## config.mk

```make
export PLATFORM = asap7
export DESIGN_NAME = servo_pwm_bank
export DESIGN_NICKNAME = d
export VERILOG_FILES = /design/src/rtl/servo_pkg.sv /design/src/rtl/servo_prescaler.sv /design/src/rtl/servo_pwm_bank.sv
export SDC_FILE = /design/constraint.sdc
export NUM_CORES = 1
export LEC_CHECK = 0
export CAP_MARGIN = 20
export CORE_MARGIN = 1.2
export CORE_UTILIZATION = 25
export CORNER = TC
export DETAILED_ROUTE_END_ITERATION = 12
export DONT_BUFFER_PORTS = 1
export PLACE_DENSITY = 0.44
export SETUP_SLACK_MARGIN = 40.0
export SKIP_CTS_REPAIR_TIMING = 1
export SYNTH_ARGS = -nofsm -noshare
export SYNTH_HDL_FRONTEND = slang
export SYNTH_HIERARCHICAL = 1
export SYNTH_MINIMUM_KEEP_SIZE = 0
export SYNTH_SLANG_ARGS = --single-unit
```

## constraint.sdc

```tcl
# times in ps, capacitances in fF
create_clock -name clock -period 763 [get_ports clock]
set_input_delay 152.6 -clock clock [delete_from_list [all_inputs] [get_ports clock]]
set_output_delay 152.6 -clock clock [all_outputs]
set_load 10 [all_outputs]
```

## src/rtl/servo_pkg.sv

```systemverilog
// Shared constants and helpers for the servo PWM blocks.
// Defaults target a 50 MHz system clock.
package servo_pkg;

    localparam int DEF_MIN_PULSE = 64;
    localparam int DEF_CLK_DIV   = 391;
    localparam int DEF_SLEW      = 0;

    // A one-entry index still needs a one-bit select port.
    function automatic int clog2_min1(input int n);
        return (n <= 2) ? 1 : $clog2(n);
    endfunction

endpackage

```

## src/rtl/servo_prescaler.sv

```systemverilog
// Divides the system clock into a one-cycle tick every CLK_DIV clocks.
// With CLK_DIV=1 the tick is high every cycle.
module servo_prescaler
    import servo_pkg::*;
#(
    parameter int CLK_DIV = DEF_CLK_DIV
) (
    input  logic clock,
    input  logic reset,
    output logic tick
);

    localparam int PW = clog2_min1(CLK_DIV);
    localparam logic [PW-1:0] LAST = PW'(CLK_DIV - 1);

    logic [PW-1:0] count;

    assign tick = (count == LAST);

    always_ff @(posedge clock) begin
        if (reset) begin
            count <= '0;
        end else if (tick) begin
            count <= '0;
        end else begin
            count <= count + PW'(1);
        end
    end

endmodule

```

## src/rtl/servo_pwm_bank.sv

```systemverilog
// Multi-channel servo PWM with double-buffered duty, period-boundary
// commit and optional per-period slew limiting.
module servo_pwm_bank
    import servo_pkg::*;
#(
    parameter int CHANNELS  = 4,
    parameter int DUTY_W    = 8,
    parameter int CNT_W     = 12,
    parameter int MIN_PULSE = DEF_MIN_PULSE,
    parameter int CLK_DIV   = DEF_CLK_DIV,
    parameter int SLEW      = DEF_SLEW,
    localparam int SEL_W    = clog2_min1(CHANNELS)
) (
    input  logic                clock,
    input  logic                reset,
    input  logic                wr_en,
    input  logic [SEL_W-1:0]    chan_sel,
    input  logic [DUTY_W-1:0]   duty_in,
    input  logic [CHANNELS-1:0] en_in,
    input  logic [CNT_W-1:0]    endcount,
    input  logic                commit,
    output logic                pending,
    output logic                period_start,
    output logic [CHANNELS-1:0] pwm_out
);

    logic                tick;
    logic                boundary;
    logic                apply;
    logic [CNT_W-1:0]    counter;
    logic [CNT_W-1:0]    endcount_l;
    logic [CHANNELS-1:0] enable_l;

    servo_prescaler #(.CLK_DIV(CLK_DIV)) u_prescaler (
        .clock (clock),
        .reset (reset),
        .tick  (tick)
    );

    // >= keeps the counter bounded when endcount is lowered mid-period.
    assign boundary = tick && (counter >= endcount_l);
    assign apply    = boundary && pending;

    always_ff @(posedge clock) begin
        if (reset) begin
            counter      <= '0;
            endcount_l   <= endcount;
            enable_l     <= '0;
            pending      <= 1'b0;
            period_start <= 1'b0;
        end else begin
            if (tick) begin
                counter <= boundary ? '0 : counter + CNT_W'(1);
            end
            // A commit landing on the boundary cycle waits a full period.
            pending      <= commit || (pending && !boundary);
            period_start <= boundary;
            if (apply) begin
                enable_l   <= en_in;
                endcount_l <= endcount;
            end
        end
    end

    for (genvar i = 0; i < CHANNELS; i++) begin : g_ch
        logic [DUTY_W-1:0] staging;
        logic [DUTY_W-1:0] target;
        logic [DUTY_W-1:0] active;
        logic [DUTY_W-1:0] next_active;
        logic [CNT_W:0]    thresh;
        logic              pwm_q;

        if (SLEW == 0) begin : g_jump
            assign next_active = pending ? staging : target;
        end else begin : g_slew
            logic              up;
            logic [DUTY_W-1:0] diff;
            logic [DUTY_W-1:0] step;
            always_comb begin
                up          = (target >= active);
                diff        = up ? target - active : active - target;
                step        = (32'(diff) > SLEW) ? DUTY_W'(SLEW) : diff;
                next_active = up ? active + step : active - step;
            end
        end

        assign thresh = (CNT_W+1)'(MIN_PULSE) + (CNT_W+1)'(active);

        always_ff @(posedge clock) begin
            if (reset) begin
                staging <= '0;
                target  <= '0;
                active  <= '0;
                pwm_q   <= 1'b0;
            end else begin
                if (wr_en && chan_sel == SEL_W'(i)) begin
                    staging <= duty_in;
                end
                if (apply) begin
                    target <= staging;
                end
                if (boundary) begin
                    active <= next_active;
                end
                pwm_q <= enable_l[i] && ({1'b0, counter} < thresh);
            end
        end

        assign pwm_out[i] = pwm_q;
    end

endmodule

```

==> results of run 1 <==
cell families after synthesis:
family / synth area share, %
fa+ha+maj: 1.21
flops: 41.4
compound gates: 24.7
xor+xnor: 2.19
buf+inv: 8.51
simple gates: 22.0
how the worst max path moves through the flow:
stage,from,endpoint,slack (ps),cells after the start
final,counter[6],g_ch[1].target[5],249,8
after global routing,counter[6],g_ch[3].target[7],236,8
after CTS,counter[6],g_ch[1].target[5],267,8
after detailed placement,counter[6],g_ch[3].target[7],266,8
after global placement,counter[6],g_ch[2].target[7],272,8
after floorplan,u_prescaler/count[4],counter[10],369,8
layout make-up:
| cell class | count | area, um^2 | share of cell area (%) |
|---|---|---|---|
| Inverter | 73 | 3.24 | 3.13 |
| Clock inverter | 5 | 0.481 | 0.465 |
| Sequential cell | 139 | 40.5 | 39.2 |
| Multi-Input combinational cell | 465 | 49.1 | 47.5 |
| Tap cell | 144 | 4.20 | 4.06 |
| Clock buffer | 26 | 5.28 | 5.11 |
| Timing Repair Buffer | 6 | 0.525 | 0.508 |
through the flow:
| step | hold WS, ps | worst slack (ps) | power (mW) |
|---|---|---|---|
| 3_3_place_gp | 69.7 | 272 | 0.261 |
| 6_report | 69.2 | 249 | 0.490 |
| 2_1_floorplan | 66.9 | 369 | 0.259 |
| 5_1_grt | 66.6 | 236 | 0.502 |
| 4_1_cts | 69.5 | 267 | 0.494 |
| 3_5_place_dp | 69.3 | 266 | 0.261 |
power groups by stage:
stage | Combinational (mW) | Clock [mW] | Sequential [mW]
after floorplan | 0.0246 | 0 | 0.234
after detailed placement | 0.0254 | 0 | 0.235
after global routing | 0.0267 | 0.247 | 0.228
after CTS | 0.0255 | 0.240 | 0.228
final | 0.0251 | 0.237 | 0.228
after global placement | 0.0252 | 0 | 0.235
flip-flops by register name (all words and copies together) (netlist names), 4 cells and up:
signal and cells:
endcount_l 12, enable_l 4, counter 12, g_ch.staging 32, u_prescaler/count 9, g_ch.pwm_q 4
g_ch.target 32, g_ch.active 32
metal layers:
layer  wire [um]  track usage [%]  vias to the layer above
M1             -                -                     2453
M2          1010             13.0                     3437
M3           873             8.88                      205
M4           103             1.79                       28
M5            51             1.36                        0
M6             0                0                        0
M7             0                0                        -
tightest hold or removal path, cell delays in order, from the launching register on:
cell and delay [ps]:
DFFHQNx1 56, NAND2x1 11, AND3x1 16
cell usage in the layout (no fill, tap or decap), drive strengths merged, types with 8 or more instances in the layout:
master and count:
AND3 21, OR2 29, DFFHQN 139, AO22 17
OA211 118, NAND2 113, AO21 20, INV 78
AND2 24, BUF 32, NOR2 22, OR3 20
OAI21 26, MAJ 9, XNOR2 8
==> impl_results.md, run 1 <==
- Pin count of the biggest net entering global routing: 59
- Post-DR wirelength/cell: 2.38 um
- Initial Utilization: 25.6%
- Tmin final: 514 ps
- Final Hold Fails: 0
- Final setup vio count: 0
- CP Launch Type: flop
- RR Startpoint: counter[6]
- Worst slew pin tran: 207 ps
- Site Rows: 72
- Lkg Pwr: 100 nW
- Root buffer cell: BUFx4
- TritonCTS clock tree: done
- Post-route cell area: 103 um^2
- Setup Skew: 5.55 ps
- DIE AREA: 493 um^2
- Reg2Reg Setup Slack: 249 ps
- DRC viols: 0
- Hold Path Depth: 2
- Cell area power density: 4740 nW/um^2
- Reg power frac: 46.6%
- Syn_area_per_cell: 0.134 um^2
- Vias in the first global route: 5,399
- TritonCTS Sinks: 139
- First drt pass iteration count: 4
- Layout Nets: 732
- Net Sw Power: 109 uW
- Worst Hold Class: reg2reg
- Total GRT Usage: 5.11%
- Final Util: 27.0%
- Max H-tree Level: 4
- CP max stage cell: DFFHQNx1
- CORE AREA: 383 um^2
- Die Ht: 22.2 um
- CP endpoint kind: flop
- Setup CP Type: reg2reg
- Seq cells post-synth: 139
- Global-route wire length before repair: 3110 um
- Int Pwr: 381 uW
- Mapped Cells: 731
- Yosys warns: 33
- Worst-path cell chain: XNOR2x1 -> OA211x2 -> AO221x1 -> AO221x1 -> OA211x2 -> BUFx3 -> NAND2x1 -> OA211x2
- Area Overhead vs Synth: 5.49%
- Routed via count: 6,123
- Synth area leader: DFFHQNx1
- Share of layout cells above drive strength 1: 35.7%
- Synth top area share: 41.4%
- Most common cell in the synthesized netlist: DFFHQNx1
- Ys flop type: DFFHQNx1
- Combinational power share: 5.1%
- WP buf/inv: 1
- Max stage delay on crit path: 100 ps
- Inserted Diodes: 0
- Hold Path Sink: counter[9]
- Synth Cell Area: 98.0 um^2
- Synth top cells by count: 139 x DFFHQNx1, 118 x OA211x2, 113 x NAND2x1
- Hold Path Origin: counter[9]
- Total Routed Length: 2040 um
- Clock Path Buffers: 2
- Die width: 22.2 um
- Grt total ovfl: 0
- Fin cells: 858
- Num CTS Buffers: 17
- Main area contributors after synthesis: DFFHQNx1 41%, OA211x2 14%, NAND2x1 10%
- PortBufs: 0
- Post-DP Area: 97.6 um^2
- R2r endpoint: g_ch[1].target[5]
- Max frequency: 1950 MHz
- Worst-Skew Late Latency: 85 ps
- RSZ-0062 raised after global routing: false
- WP data required: 833 ps
- Vias per cell: 7.14
- # IOs: 36
- Final setup TNS: 0 ps
- Placed cell count: 827
- Sequential share of the synthesized area: 41.4%
- Crit path max-delay family: compound AO/OA/AOI/OAI gates
- Maxcap violations: 0
- Register-to-Register Path Depth: 8
- WP data arrival: 583 ps
- Hpwl dp: 1390 um
- Slew margin rel.: 35.2%
- Cell mode on critical path: OA211x2
- Fillcell total: 1,713
- Async SR Flop Fraction: 0%
- Max Slew Vio Count: 0
- Clk pwr share: 48.3%
- Status: completed
- Clock-pin slew on the worst setup and hold paths: 14 ps
- Yosys cell types: 43
- Max VDD drop: 1.67 mV
- Crit-path max FO: 39
- DRT iter0 DRCs: 166
- Routability congestion estimate: 0.519
- Post-synthesis net count: 761
- Sw Share: 22.3%
- Period utilization: 67.3%
- Post-route ant nets: 0
Power figures use the tool's default switching activity.
==> run 2, diff against run 1 <==
PLACE_DENSITY = 0.45   (was 0.44)
clock period = 430 ps   (was 763 ps; I/O delays follow)
==> impl_results.md, run 2 (synthesized netlist as in run 1, its figures left out) <==
- Crit path launch: u_prescaler/count[5]
- Die Ht: 22.2 um
- Commonest non-fill, non-tap cells in the layout: 139 x DFFHQNx1, 118 x OA211x2, 112 x NAND2x1
- Vias per cell: 7.01
- Setup Skew: 5.79 ps
- Period utilization: 88.4%
- RR Startpoint: u_prescaler/count[5]
- Post-DP Area: 98.8 um^2
- WP data arrival: 459 ps
- DRT iter0 DRCs: 140
- Cell mode on critical path: OR5x1
- DIE AREA: 493 um^2
- Final setup margin: 49.7 ps
- Routability congestion estimate: 0.510
- CORE AREA: 383 um^2
- Status: completed
- Hold Path Sink: endcount_l[8]
- First drt pass iteration count: 4
- Worst-path cell chain: AND4x1 -> AND4x2 -> INVx2 -> OR5x1 -> OR5x1 -> OR3x1 -> NOR2x1 -> XNOR2x2 -> AND2x2
- Largest regs: g_ch.active x32, g_ch.staging x32, g_ch.target x32
- Max H-tree Level: 4
- Share of layout cells above drive strength 1: 38.3%
- Placed cell count: 838
- Footprint of the multi-input gates: 49.2 um^2
- Total Routed Length: 2040 um
- Max stage delay on crit path: 65 ps
- Clock Path Buffers: 2
- Global-route wire length before repair: 3050 um
- Worst slew pin tran: 178 ps
- WP data required: 509 ps
- Area Overhead vs Synth: 8.02%
- Worst Hold Class: in2reg
- Setup WS pre-CTS: 32.8 ps
- R2r endpoint: counter[11]
- Max VDD drop: 2.72 mV
- Hold Path Depth: 1
- CP Launch Type: flop
- Sequential Area: 40.5 um^2
- WP buf/inv: 1
- Hpwl dp: 1400 um
- Grt total ovfl: 0
- Final setup TNS: 0 ps
- Total GRT Usage: 5.05%
- Vias in the first global route: 5,207
- Commonest non-fill, non-tap cell in the layout: DFFHQNx1
- Final Hold Fails: 0
- RSZ-0062 raised after global routing: false
- Die width: 22.2 um
- Initial Utilization: 25.6%
- Reg2Reg Setup Slack: 50 ps
- Final setup vio count: 0
- Levels on crit path: 9
- DRC viols: 0
- Layout Nets: 759
- Root buffer cell: BUFx4
- Max Slew Vio Count: 0
- Maxcap violations: 0
- Post-DR wirelength/cell: 2.30 um
- TritonCTS Sinks: 139
- Max frequency: 2630 MHz
- Register-to-Register Path Depth: 9
- PortBufs: 0
- Inserted Diodes: 0
- # IOs: 36
- Lkg Pwr: 105 nW
- Post-route ant nets: 0
- Slew margin rel.: 44.3%
- Total power: 839 uW
- CP max stage cell: DFFHQNx1
- Worst-Skew Late Latency: 86 ps
- Crit-path max FO: 5
- TritonCTS clock tree: done
- Routed via count: 6,205
- Num CTS Buffers: 17
- CP endpoint kind: flop
- Crit path max-delay family: simple AND/OR/NAND/NOR gates
- Fin cells: 885
- Hold Path Origin: endcount[8]
- Fillcell total: 1,714
- Cell area power density: 7930 nW/um^2
- Site Rows: 72
- Post-route cell area: 106 um^2
- Clock-pin slew on the worst setup and hold paths: 16 ps
- Pin count of the biggest net entering global routing: 67
- Setup CP Type: reg2reg
- Tmin final: 380 ps
-- run 2: cell count changes in the layout (fill, tap and decap cells not counted), sizes merged --
cell,change
CKINVDC,+2
BUF,+22
INV,+3
-- run 2: metal layers --
metal / track usage [%] / wire length [um] / up-vias
M1: - / - / 2508
M2: 13.2 / 1020 / 3486
M3: 8.48 / 874 / 185
M4: 1.87 / 100 / 26
M5: 1.31 / 45 / 0
M6: 0 / 0 / 0
M7: 0 / 0 / -
-- run 2: power breakdown --
part	internal [mW]	switching, mW
Combinational	0.0223	0.0233
Sequential	0.394	0.0110
Clock	0.220	0.169
Total	0.636	0.203
-- run 2: worst register-to-register path, stage delays in order, from the launching register on --
cell      delay, ps
DFFHQNx1         65
AND4x1           35
AND4x2           40
INVx2            11
OR5x1            56
OR5x1            57
OR3x1            40
NOR2x1           15
XNOR2x2          36
AND2x2           19
-- run 2: layout make-up --
type	instances	share of cell area (%)
inverter	73	3.07
clock buffer	21	4.05
clock inverter	10	1.29
sequential	139	38.3
multi-input combinational	465	46.5
tap	144	3.97
timing repair buffer	33	2.87
-- run 2: worst max-delay path by stage --
| stage | endpoint | slack (ps) |
|---|---|---|
| after global placement | enable_l[3] | 35 |
| after detailed placement | enable_l[3] | 33 |
| after global routing | counter[11] | 40 |
| final | counter[11] | 50 |
| after CTS | counter[11] | 33 |
| after floorplan | counter[10] | 41 |
-- run 2: through the flow --
stage	hold WS [ps]	util (%)
2_1_floorplan	66.9	-
3_3_place_gp	69.0	25.8
3_5_place_dp	69.2	25.8
4_1_cts	2.43	27.3
5_1_grt	0.237	27.6
6_report	6.94	27.6
